<file path="src/rtl/gray_pkg.sv">
// Shared constants for the 3-bit Gray sequence monitor: data width, lap counter
// sizing and the legacy-compatible FSM state encodings.
package gray_pkg;

    localparam int unsigned GRAY_W = 3;
    localparam int unsigned LAP_W  = 4;

    localparam logic [LAP_W-1:0] LAP_MAX = '1;

    localparam logic [1:0] ST_IDLE  = 2'd0;
    localparam logic [1:0] ST_TRACK = 2'd1;
    localparam logic [1:0] ST_FAULT = 2'd2;

endpackage

</file>
<file path="src/rtl/gray_monitor_gray2bin.sv">
// Combinational 3-bit Gray-to-binary decoder.
module gray2bin
    import gray_pkg::*;
(
    input  logic [GRAY_W-1:0] i_gray,
    output logic [GRAY_W-1:0] o_bin
);

    assign o_bin[2] = i_gray[2];
    assign o_bin[1] = i_gray[2] ^ i_gray[1];
    assign o_bin[0] = i_gray[2] ^ i_gray[1] ^ i_gray[0];

endmodule

</file>
<file path="src/rtl/gray_monitor.sv">
// Receiving end of a 3-bit Gray counter: decodes each sample, checks it is a
// legal +1 step (or a repeat), and tracks wraps and illegal steps.
module gray_monitor
    import gray_pkg::*;
(
    input  logic              Clk,
    input  logic              Reset_n,
    input  logic              Clear,
    input  logic              Valid,
    input  logic [GRAY_W-1:0] Gray,
    output logic [GRAY_W-1:0] Binary,
    output logic              Advance,
    output logic              Overflow,
    output logic [LAP_W-1:0]  Laps,
    output logic              Error
);

    logic [1:0]        r_state;
    logic [GRAY_W-1:0] r_bin;
    logic              r_adv;
    logic              r_ovf;
    logic [LAP_W-1:0]  r_laps;
    logic              r_err;

    logic [GRAY_W-1:0] w_bin;
    logic [GRAY_W-1:0] w_bin_inc;
    logic              w_step;
    logic              w_hold;

    gray2bin u_gray2bin (
        .i_gray (Gray),
        .o_bin  (w_bin)
    );

    assign w_bin_inc = r_bin + GRAY_W'(1);
    assign w_step    = (w_bin == w_bin_inc);
    assign w_hold    = (w_bin == r_bin);

    always_ff @(posedge Clk or negedge Reset_n) begin
        if (!Reset_n) begin
            r_state <= ST_IDLE;
            r_bin   <= '0;
            r_adv   <= 1'b0;
            r_ovf   <= 1'b0;
            r_laps  <= '0;
            r_err   <= 1'b0;
        end else if (Clear) begin
            r_state <= ST_IDLE;
            r_bin   <= '0;
            r_adv   <= 1'b0;
            r_ovf   <= 1'b0;
            r_laps  <= '0;
            r_err   <= 1'b0;
        end else begin
            r_adv <= 1'b0;
            if (Valid) begin
                case (r_state)
                    ST_IDLE: begin
                        r_bin   <= w_bin;
                        r_adv   <= 1'b1;
                        r_state <= ST_TRACK;
                    end
                    ST_TRACK: begin
                        if (w_step) begin
                            r_bin <= w_bin;
                            r_adv <= 1'b1;
                            // Stepping from all-ones back to zero is one full lap.
                            if (r_bin == '1) begin
                                r_ovf <= 1'b1;
                                if (r_laps != LAP_MAX) begin
                                    r_laps <= r_laps + LAP_W'(1);
                                end
                            end
                        end else if (!w_hold) begin
                            r_err   <= 1'b1;
                            r_state <= ST_FAULT;
                        end
                    end
                    default: ;
                endcase
            end
        end
    end

    assign Binary   = r_bin;
    assign Advance  = r_adv;
    assign Overflow = r_ovf;
    assign Laps     = r_laps;
    assign Error    = r_err;

endmodule

</file>
<file path="config.mk">
export PLATFORM = asap7
export DESIGN_NAME = gray_monitor
export DESIGN_NICKNAME = d
export VERILOG_FILES = /design/src/rtl/gray_pkg.sv /design/src/rtl/gray_monitor_gray2bin.sv /design/src/rtl/gray_monitor.sv
export SDC_FILE = /design/constraint.sdc
export NUM_CORES = 1
export LEC_CHECK = 0
export ABC_AREA = 0
export BUFFER_PORTS_ARGS = -buffer_cell BUFx2_ASAP7_75t_R
export CAP_MARGIN = 20
export CORE_MARGIN = 1
export CORE_UTILIZATION = 42
export CORNER = TC
export DETAILED_ROUTE_END_ITERATION = 6
export PLACE_DENSITY = 0.63
export SLEW_MARGIN = 20
export SYNTH_ARGS = -nofsm -noshare
export SYNTH_HDL_FRONTEND = slang
export SYNTH_SLANG_ARGS = --single-unit
</file>
<file path="constraint.sdc">
# times in ps, capacitances in fF
create_clock -name Clk -period 690 [get_ports Clk]
set_input_delay 103.5 -clock Clk [delete_from_list [all_inputs] [get_ports Clk]]
set_output_delay 103.5 -clock Clk [all_outputs]
set_load 2 [all_outputs]
</file>
==> qor.csv, run 1 <==
stage;metric;value;unit
clock_tree;cts_setup_buffers;0;
yosys;ys_seq_area_frac;0.316;
global_route;grtUsageTotal;0.0542;
timing;finClkSkew;2.20;ps
setup_path;r2r_end;Laps[1]$_DFFE_PN0P_;
timing;relSlewSlack;0.665;
yosys;synth-seq-cells;12;
yosys;synthCells;112;
clock_tree;root_buffer;BUFx2;
floorplan;core;32.8;sq um
place;place_inst;173;
drt;wl;250;um
clock_tree;clk_latency;41;ps
final_layout;area_growth;15.5;%
setup_path;slowest_delay;103;ps
setup_path;cp.required;587;ps
floorplan;rows;21;
final_layout;nets;143;
run;cap_violations;0;
worst_hold_path;min_path_type;input pin to asynchronous set/reset pin;
clock_tree;cts_tree;built;
final_layout;postLayoutCellArea;16.6;sq um
floorplan;ios;17;
global_route;grt_max_degree;13;
global_route;grt_pass1_wl;425;um
place;gp_congestion;0.487;
place;dpl-instance-area;16.2;sq um
setup_path;r2r-start;Binary[0]$_DFFE_PN0P_;
clock_tree;cts.sinks;12;
final_layout;diodes;0;
final_layout;final_layout_size_suffix_gt1_frac;0.296;
power;p_per_area;2910;nW/um^2
yosys;yosys_warnings;1;
clock_tree;cts_hold_buf;0;
drt;drtIter0Drc;40;
yosys;async_flop_share;1.00;
yosys;syn_area_per_cell;0.128;sq um
setup_path;crit_slowest_cell;DFFASRHQNx1;
drt;wl_per_cell;1.41;um
final_layout;stdcell_count;177;
timing;period_needed;323;ps
setup_path;cp.arrival;219;ps
timing;fmax;3100;MHz
drt;highest_layer;M5;
setup_path;r2r_slack;386;ps
drt;ant_nets;0;
floorplan;dieArea;61.7;sq um
setup_path;r2r_cells;5;
power;vdd_drop_max;0.00159;V
drt;wl_m3;120;um
clock_tree;ctsResizeCount;0;
setup_path;critPathLaunchType;register;
place;port_buffers;16;
floorplan;die_h;7.85;um
timing;finalSetupTns;0;ps
clock_tree;clk_pin_slew;23;ps
setup_path;worstSetupEndpointType;primary output;
drt;routed-wl-m4;19;um
timing;rsz0062_at_grt;no;
clock_tree;clock_path_buffers;2;
yosys;ys.flop_type;DFFASRHQNx1;
power;power.leakage;0.0113;uW
global_route;grt_overflow_total;0;
drt;vias;1022;
timing;worst_pin_slew;107;ps
drt;route.detailed.drc;0;
clock_tree;htree_levels;1;
drt;wl_m2;100;um
yosys;syn_area;14.4;sq um
timing;period_share;0.468;
run_status;outcome;completed;
drt;dr.pass1.iters;2;
global_route;first_global_vias;982;
setup_path;crit_chain;INVx1 -> BUFx2;
drt;viasPerCell;5.77;
power;power;48.3;uW
setup_path;crit_start;Binary[0]$_DFFE_PN0P_;
yosys;synth.distinct_cells;34;
setup_path;cp_max_fo;11;
timing;hold_violations;0;
timing;setup_violations;0;
setup_path;path_class;register to primary output;
floorplan;die_w;7.85;um
floorplan;initial_core_util;0.439;
clock_tree;numCtsBuffers;3;
timing;report.final.slew_viol_count;0;
place;dp_hpwl;202;um
[registers in the layout, indices dropped and copies added (netlist names)]
signal    count
Binary        3
Laps          4
Overflow      1
r_state       2
Advance       1
Error         1
[synthesized netlist by cell type (2+ instances only)]
library cell | n | area, sq um
AND3x1 | 4 | 0.350
AO21x1 | 5 | 0.437
AOI21x1 | 4 | 0.467
BUFx6f | 6 | 0.875
DFFASRHQNx1 | 12 | 4.55
INVx1 | 18 | 0.787
NAND2x1 | 11 | 0.962
NOR2x1 | 4 | 0.350
NOR3x1 | 2 | 0.321
OA211x2 | 2 | 0.233
OA21x2 | 3 | 0.306
OA33x2 | 2 | 0.292
OAI21x1 | 4 | 0.467
OR2x2 | 3 | 0.262
OR3x1 | 8 | 0.700
OR4x2 | 2 | 0.233
OR5x1 | 3 | 0.350
XNOR2x1 | 2 | 0.350
XOR2x2 | 2 | 0.321
[metrics by stage]
step / setup slack, ps / hold WS, ps / util
finish: 367 / 59.5 / 0.507
global route: 357 / 59.5 / 0.507
CTS: 366 / 59.8 / 0.507
detailed placement: 370 / 68.9 / 0.495
global placement: 372 / 67.1 / 0.495
floorplan: 392 / 64.0 / -
[report_power, final]
part	switching, uW	internal, uW
Sequential	2.58	14.1
Clock	7.02	9.28
Combinational	8.37	6.96
Total	18.0	30.4
[critical path: cells and delay by family (launching register included)]
kind | cells | cell delay (ps)
buffers and inverters | 2 | 73
DFF | 1 | 103
[final cells by class]
type | instances | area, sq um
Tap cell | 42 | 1.22
Timing Repair Buffer | 16 | 1.17
Multi-Input combinational cell | 73 | 7.98
Sequential cell | 12 | 4.55
Inverter | 18 | 0.787
Tie cell | 12 | 0.525
Clock buffer | 4 | 0.394
Fill cell | 186 | 16.1
[worst max path at each step]
stage | end
global placement | Laps[1]$_DFFE_PN0P_
CTS | Binary[0]
global route | Binary[0]
detailed placement | Laps[1]$_DFFE_PN0P_
finish | Binary[0]
floorplan | Laps[1]$_DFFE_PN0P_
[cells in the final DEF (no fill, tap or decap), types with 2 or more instances in the layout]
master       instances
OA211x2              2
OAI21x1              4
OR2x2                3
OA21x2               3
NAND2x1             11
TIEHIx1             12
AND3x1               4
INVx1               18
OR5x1                3
NOR3x1               2
BUFx2               19
AOI21x1              4
OR4x2                2
NOR2x1               4
DFFASRHQNx1         12
OA33x2               2
XOR2x2               2
XNOR2x1              2
AO21x1               5
OR3x1                8
[layer usage]
metal  track usage  up-vias
M5          0.0216        0
M6               0        0
M3           0.109       32
M7               0        -
M4          0.0174        9
M2           0.119      566
M1               -      415
[logic make-up (layout without fill, tap and decap cells)]
logic type	count (synthesis)	after routing	synth area share
xor gates and xnor gates	5	5	0.0578
and+or+nand+nor	44	44	0.300
other	1	12	0.00304
AOI/OAI and AO/OA	24	24	0.197
DFF	12	12	0.316
buffers and inverters	26	38	0.127
(Power assumes the default switching activity.)
==> run 2, diff against run 1 <==
--- a/config.mk
+++ b/config.mk
@@ -12,7 +12,7 @@
 export CORE_UTILIZATION = 42
 export CORNER = TC
 export DETAILED_ROUTE_END_ITERATION = 6
-export PLACE_DENSITY = 0.63
+export PLACE_DENSITY = 0.66
 export SLEW_MARGIN = 20
 export SYNTH_ARGS = -nofsm -noshare
 export SYNTH_HDL_FRONTEND = slang
==> constraint.sdc (replaced) <==
# times in ps, capacitances in fF
create_clock -name Clk -period 290 [get_ports Clk]
set_input_delay 43.5 -clock Clk [delete_from_list [all_inputs] [get_ports Clk]]
set_output_delay 43.5 -clock Clk [all_outputs]
set_load 2 [all_outputs]
==> run 2 against run 1 <==
Clock skew up 0.71 ps; via count up 5.0%; count of clock-buffer cells in the layout unchanged; design area is 5.0% higher; worst hold slack got worse by 45 ps; die area is the same; routed wire length grew 1.2%; clock power is 140% higher; highest routed layer unchanged.
==> qor.csv, run 2 (synthesized netlist as in run 1, its figures left out) <==
stage;metric;value;unit;change
power;p_per_area;6880;nW/um^2;was 2910 nW/um^2
floorplan;dieArea;61.7;sq um;unchanged
setup_path;r2r-start;Binary[0]$_DFFE_PN0P_;;unchanged
final_layout;most-common-layout-cells;BUFx2, INVx1, DFFASRHQNx1, TIEHIx1, NAND2x1;;unchanged
timing;finalSetupTns;0;ps;unchanged
power;power;120;uW;was 48.3 uW
clock_tree;numCtsBuffers;3;;unchanged
power;vdd_drop_max;0.00363;V;was 0.00159 V
floorplan;rows;21;;unchanged
clock_tree;clk_latency;41;ps;about the same
setup_path;worstSetupEndpointType;register;;was primary output
final_layout;fin_util;0.533;;was 0.507
floorplan;die_w;7.85;um;unchanged
drt;viasPerCell;5.77;;about the same
place;dp_hpwl;204;um;was 202 um
clock_tree;clk_pin_slew;24;ps;was 23 ps
run_status;outcome;completed;;unchanged
run;cap_violations;0;;unchanged
timing;finClkSkew;2.91;ps;was 2.20 ps
drt;route.detailed.drc;0;;unchanged
floorplan;initial_core_util;0.439;;unchanged
final_layout;largest_reg_flops;4;;unchanged
timing;rsz0062_at_grt;no;;unchanged
setup_path;r2r_end;Laps[1]$_DFFE_PN0P_;;unchanged
drt;ant_nets;0;;unchanged
drt;wl;253;um;was 250 um
setup_path;cp.arrival;312;ps;was 219 ps
final_layout;final_layout_size_suffix_gt1_frac;0.340;;was 0.296
timing;report.final.slew_viol_count;0;;unchanged
floorplan;die_h;7.85;um;unchanged
global_route;grt_pass1_wl;433;um;was 425 um
drt;drtIter0Drc;64;;was 40
setup_path;r2r_cells;6;;was 5
global_route;grtUsageTotal;0.0553;;was 0.0542
final_layout;final_common_cell;BUFx2;;unchanged
clock_tree;root_buffer;BUFx2;;unchanged
clock_tree;cts.sinks;12;;unchanged
timing;period_needed;273;ps;
drt;wl_per_cell;1.36;um;was 1.41 um
worst_hold_path;min_path_type;input pin to asynchronous set/reset pin;;unchanged
final_layout;diodes;0;;unchanged
power;power.leakage;0.0128;uW;was 0.0113 uW
final_layout;stdcell_count;186;;was 177
setup_path;path_class;register to register;;was register to primary output
timing;setup_violations;0;;unchanged
setup_path;cp_max_fo;8;;was 11
final_layout;area_growth;21.3;%;was 15.5%
timing;hold_slack;14.6;ps;was 59.5 ps
global_route;first_global_vias;1031;;was 982
timing;worst_pin_slew;75.5;ps;was 107 ps
setup_path;critPathLaunchType;register;;unchanged
setup_path;r2r_slack;17;ps;was 386 ps
floorplan;ios;17;;unchanged
place;place_inst;180;;was 173
timing;relSlewSlack;0.764;;was 0.665
place;gp_congestion;0.478;;was 0.487
drt;vias;1073;;was 1,022
place;port_buffers;16;;unchanged
timing;fmax;3660;MHz;
global_route;grt_max_degree;13;;unchanged
timing;period_share;0.943;;
timing;hold_violations;0;;unchanged
global_route;grt_overflow_total;0;;unchanged
setup_path;cp.required;329;ps;was 587 ps
final_layout;nets;152;;was 143
floorplan;core;32.8;sq um;unchanged
clock_tree;htree_levels;1;;unchanged
clock_tree;cts_tree;built;;unchanged
clock_tree;clock_path_buffers;2;;unchanged
drt;dr.pass1.iters;2;;unchanged
-- run 2: cell types whose count changed in the layout (fill, tap and decap cells not counted) --
| cell | change |
|---|---|
| BUFx3 | +7 |
| BUFx2 | +1 |
| BUFx6f | +1 |
-- run 2: worst max-delay path by stage --
stage | start | endpoint | slack [ps]
2_1_floorplan | r_state[0]$_DFFE_PN0P_ | Laps[1]$_DFFE_PN0P_ | 28
3_3_place_gp | Binary[0]$_DFFE_PN0P_ | Laps[1]$_DFFE_PN0P_ | 11
3_5_place_dp | Binary[0]$_DFFE_PN0P_ | Laps[1]$_DFFE_PN0P_ | 5
4_1_cts | Binary[0]$_DFFE_PN0P_ | Laps[1]$_DFFE_PN0P_ | 4
5_1_grt | Binary[0]$_DFFE_PN0P_ | Laps[1]$_DFFE_PN0P_ | 12
6_report | Binary[0]$_DFFE_PN0P_ | Laps[1]$_DFFE_PN0P_ | 17
-- run 2: through the flow --
step	instance area (sq um)	setup WS [ps]
2_1_floorplan	14.9	28.1
3_3_place_gp	16.8	10.7
3_5_place_dp	16.8	4.51
4_1_cts	17.3	3.71
5_1_grt	17.5	12.2
6_report	17.5	16.6
-- run 2: repair_timing --
item,in CTS,in global routing
endpoints found under the setup margin,0,1
setup buffers,0,1
gates resized for setup,0,0
hold buffers,1,0
endpoints found under the hold margin,7,0
-- run 2: power breakdown --
part | leakage (uW) | switching, uW | internal [uW] | total (uW)
combinational | 0.0106 | 24.6 | 20.6 | 45.2
sequential | 0.00177 | 2.50 | 33.6 | 36.1
clock | 0.000443 | 16.7 | 22.1 | 38.8
total | 0.0128 | 43.8 | 76.2 | 120
-- run 2: area by class of cell --
type                    count  area [sq um]
repair buffers             25          2.00
multi-input cells          73          7.98
inverters                  18         0.787
flip-flops and latches     12          4.55
well taps                  42          1.22
clock buffers               4         0.394
fillers                   196          15.3
tie cells                  12         0.525
-- run 2: per-layer routing --
layer,track usage,routed length (um),vias to the layer above
M1,-,-,435
M2,0.122,92,569
M3,0.110,124,60
M4,0.0174,26,9
M5,0.0223,9,0
M6,0,0,0
M7,0,0,-
-- run 2: worst max-delay path: stages (launching register included) --
cell and delay (ps):
DFFASRHQNx1 67, BUFx6f 27, XNOR2x1 23, OR3x2 42, AND2x4 29, OR5x1 45, OA211x2 36
==> run 3, diff against run 2 <==
--- a/config.mk
+++ b/config.mk
@@ -12,7 +12,7 @@
 export CORE_UTILIZATION = 42
 export CORNER = TC
 export DETAILED_ROUTE_END_ITERATION = 6
-export PLACE_DENSITY = 0.66
+export PLACE_DENSITY = 0.63
 export SLEW_MARGIN = 20
 export SYNTH_ARGS = -nofsm -noshare
 export SYNTH_HDL_FRONTEND = slang
==> constraint.sdc (replaced) <==
# times in ps, capacitances in fF
create_clock -name Clk -period 270 [get_ports Clk]
set_input_delay 40.5 -clock Clk [delete_from_list [all_inputs] [get_ports Clk]]
set_output_delay 40.5 -clock Clk [all_outputs]
set_load 2 [all_outputs]
==> run 3 against run 2 <==
Via count grew 1.7%; design area is 1.5% higher; non-clock buffer count is 3 higher; largest cell class unchanged; routed wire length grew 3.6%; final cell count up 1.6%; highest routed layer unchanged; utilization grew 0.80 points; register-to-register slack worse by 13 ps; total power grew 8.8%; first-iteration DRC count fell by 42%; fmax is 2.5% higher.
==> qor.csv, run 3 (synthesized netlist as in run 1, its figures left out) <==
stage;metric;value;unit;change
drt;wl_m3;129;um;was 124 um
worst_hold_path;min_path_type;input pin to asynchronous set/reset pin;;unchanged
floorplan;die_w;7.85;um;unchanged
final_layout;largest_reg_flops;4;;unchanged
final_layout;multi_input_area;7.98;sq um;unchanged
timing;period_share;0.988;;was 0.943
clock_tree;clk_pin_slew;24;ps;about the same
drt;wl_m2;100;um;was 92 um
timing;relSlewSlack;0.809;;was 0.764
timing;period_needed;267;ps;was 273 ps
floorplan;core;32.8;sq um;unchanged
clock_tree;clk_latency;41;ps;about the same
clock_tree;root_buffer;BUFx2;;unchanged
place;dpl_worst_slack;3.41;ps;was 4.51 ps
timing;setup_slack;3.12;ps;was 16.6 ps
place;gp_congestion;0.487;;was 0.478
setup_path;cp.required;295;ps;was 329 ps
timing;finClkSkew;2.94;ps;was 2.91 ps
place;port_buffers;16;;unchanged
final_layout;most-common-layout-cells;BUFx2, INVx1, DFFASRHQNx1, TIEHIx1, NAND2x1;;unchanged
drt;vias;1091;;was 1,073
clock_tree;cts_tree;built;;unchanged
final_layout;final_layout_size_suffix_gt1_frac;0.354;;was 0.340
setup_path;path_class;register to register;;unchanged
power;vdd_drop_max;0.00371;V;was 0.00363 V
setup_path;cp_max_fo;8;;unchanged
clock_tree;cts.sinks;12;;unchanged
clock_tree;htree_levels;1;;unchanged
final_layout;area_growth;23.1;%;was 21.3%
floorplan;die_h;7.85;um;unchanged
timing;setup_violations;0;;unchanged
run;cap_violations;0;;unchanged
floorplan;ios;17;;unchanged
timing;fmax;3750;MHz;was 3660 MHz
floorplan;rows;21;;unchanged
drt;drtIter0Drc;37;;was 64
setup_path;crit_start;Binary[0]$_DFFE_PN0P_;;unchanged
final_layout;nFillCells;200;;was 196
final_layout;nets;155;;was 152
global_route;grt_overflow_total;0;;unchanged
final_layout;regArea;4.55;sq um;unchanged
clock_tree;numCtsBuffers;3;;unchanged
setup_path;r2r_cells;6;;unchanged
floorplan;dieArea;61.7;sq um;unchanged
drt;wl_per_cell;1.39;um;was 1.36 um
setup_path;cp.arrival;291;ps;was 312 ps
global_route;grt_max_degree;13;;unchanged
drt;routed-wl-m4;22;um;was 26 um
setup_path;worstSetupEndpointType;register;;unchanged
final_layout;final_common_cell;BUFx2;;unchanged
clock_tree;clock_path_buffers;2;;unchanged
place;dp_hpwl;216;um;was 204 um
power;p_per_area;7380;nW/um^2;was 6880 nW/um^2
drt;ant_nets;0;;unchanged
timing;report.final.slew_viol_count;0;;unchanged
drt;route.detailed.drc;0;;unchanged
drt;dr.pass1.iters;3;;was 2
drt;wl;262;um;was 253 um
timing;worst_pin_slew;61.1;ps;was 75.5 ps
power;power.leakage;0.0132;uW;was 0.0128 uW
setup_path;critPathLaunchType;register;;unchanged
setup_path;r2r-start;Binary[0]$_DFFE_PN0P_;;unchanged
timing;hold_violations;0;;unchanged
run_status;outcome;completed;;unchanged
timing;rsz0062_at_grt;yes;;was no
global_route;grt_pass1_wl;438;um;was 433 um
drt;viasPerCell;5.77;;about the same
global_route;first_global_vias;1035;;was 1,031
final_layout;diodes;0;;unchanged
power;power;131;uW;was 120 uW
clock_tree;ctsResizeCount;0;;unchanged
floorplan;initial_core_util;0.439;;unchanged
global_route;grtUsageTotal;0.0575;;was 0.0553
[run 3: where the power goes]
group	switching, uW	internal, uW
Combinational	26.4	23.5
Clock	18.0	23.7
Sequential	3.05	36.1
[run 3: path summary, 6_finish.rpt]
kind                                               end  slack, ps
worst max-delay path             Binary[1]$_DFFE_PN0P_          3
worst min-delay path            r_state[1]$_DFFE_PN0P_         11
worst max register to register   Binary[1]$_DFFE_PN0P_          3
worst min register to register     Laps[3]$_DFFE_PN0P_         68
max in group asynchronous          Laps[3]$_DFFE_PN0P_        240
min in group Clk                r_state[1]$_DFFE_PN0P_         21
[run 3: area by class of cell]
| class | instances | area share |
|---|---|---|
| tie cells | 12 | 0.0296 |
| repair buffers | 28 | 0.128 |
| clock buffers | 4 | 0.0222 |
| flip-flops and latches | 12 | 0.257 |
| inverters | 18 | 0.0444 |
| well taps | 42 | 0.0691 |
| multi-input cells | 73 | 0.450 |
[run 3: through the flow]
| stage | TNS (ps) | hold WS (ps) | cell area, sq um | util | instances |
|---|---|---|---|---|---|
| 2_1_floorplan | 0 | 19.3 | 14.9 | - | 123 |
| 3_3_place_gp | 0 | 46.5 | 17.1 | 0.521 | 182 |
| 3_5_place_dp | 0 | 46.5 | 17.1 | 0.521 | 182 |
| 4_1_cts | 0 | 11.3 | 17.5 | 0.535 | 187 |
| 5_1_grt | -6.94 | 10.7 | 17.7 | 0.541 | 189 |
| 6_report | 0 | 11.2 | 17.7 | 0.541 | 189 |
[run 3: timing repair]
action / in CTS / in global routing
setup buffers: 0 / 2
endpoints found under the hold margin: 12 / 0
setup endpoints to repair: 0 / 2
hold buffers: 1 / 0
[run 3: worst max-delay path: stages, from the launching register on]
cell	delay, ps
DFFASRHQNx1	73
BUFx6f	30
XNOR2x1	20
OR5x2	59
NAND2x1	21
OR3x1	22
AO221x1	25
[run 3: routing by layer]
| layer | GRT usage | up-vias | share of wire |
|---|---|---|---|
| M4 | 0.0167 | 9 | 0.084 |
| M3 | 0.116 | 48 | 0.49 |
| M2 | 0.123 | 594 | 0.38 |
| M5 | 0.0267 | 0 | 0.034 |
| M7 | 0 | - | 0 |
| M1 | - | 440 | - |
| M6 | 0 | 0 | 0 |
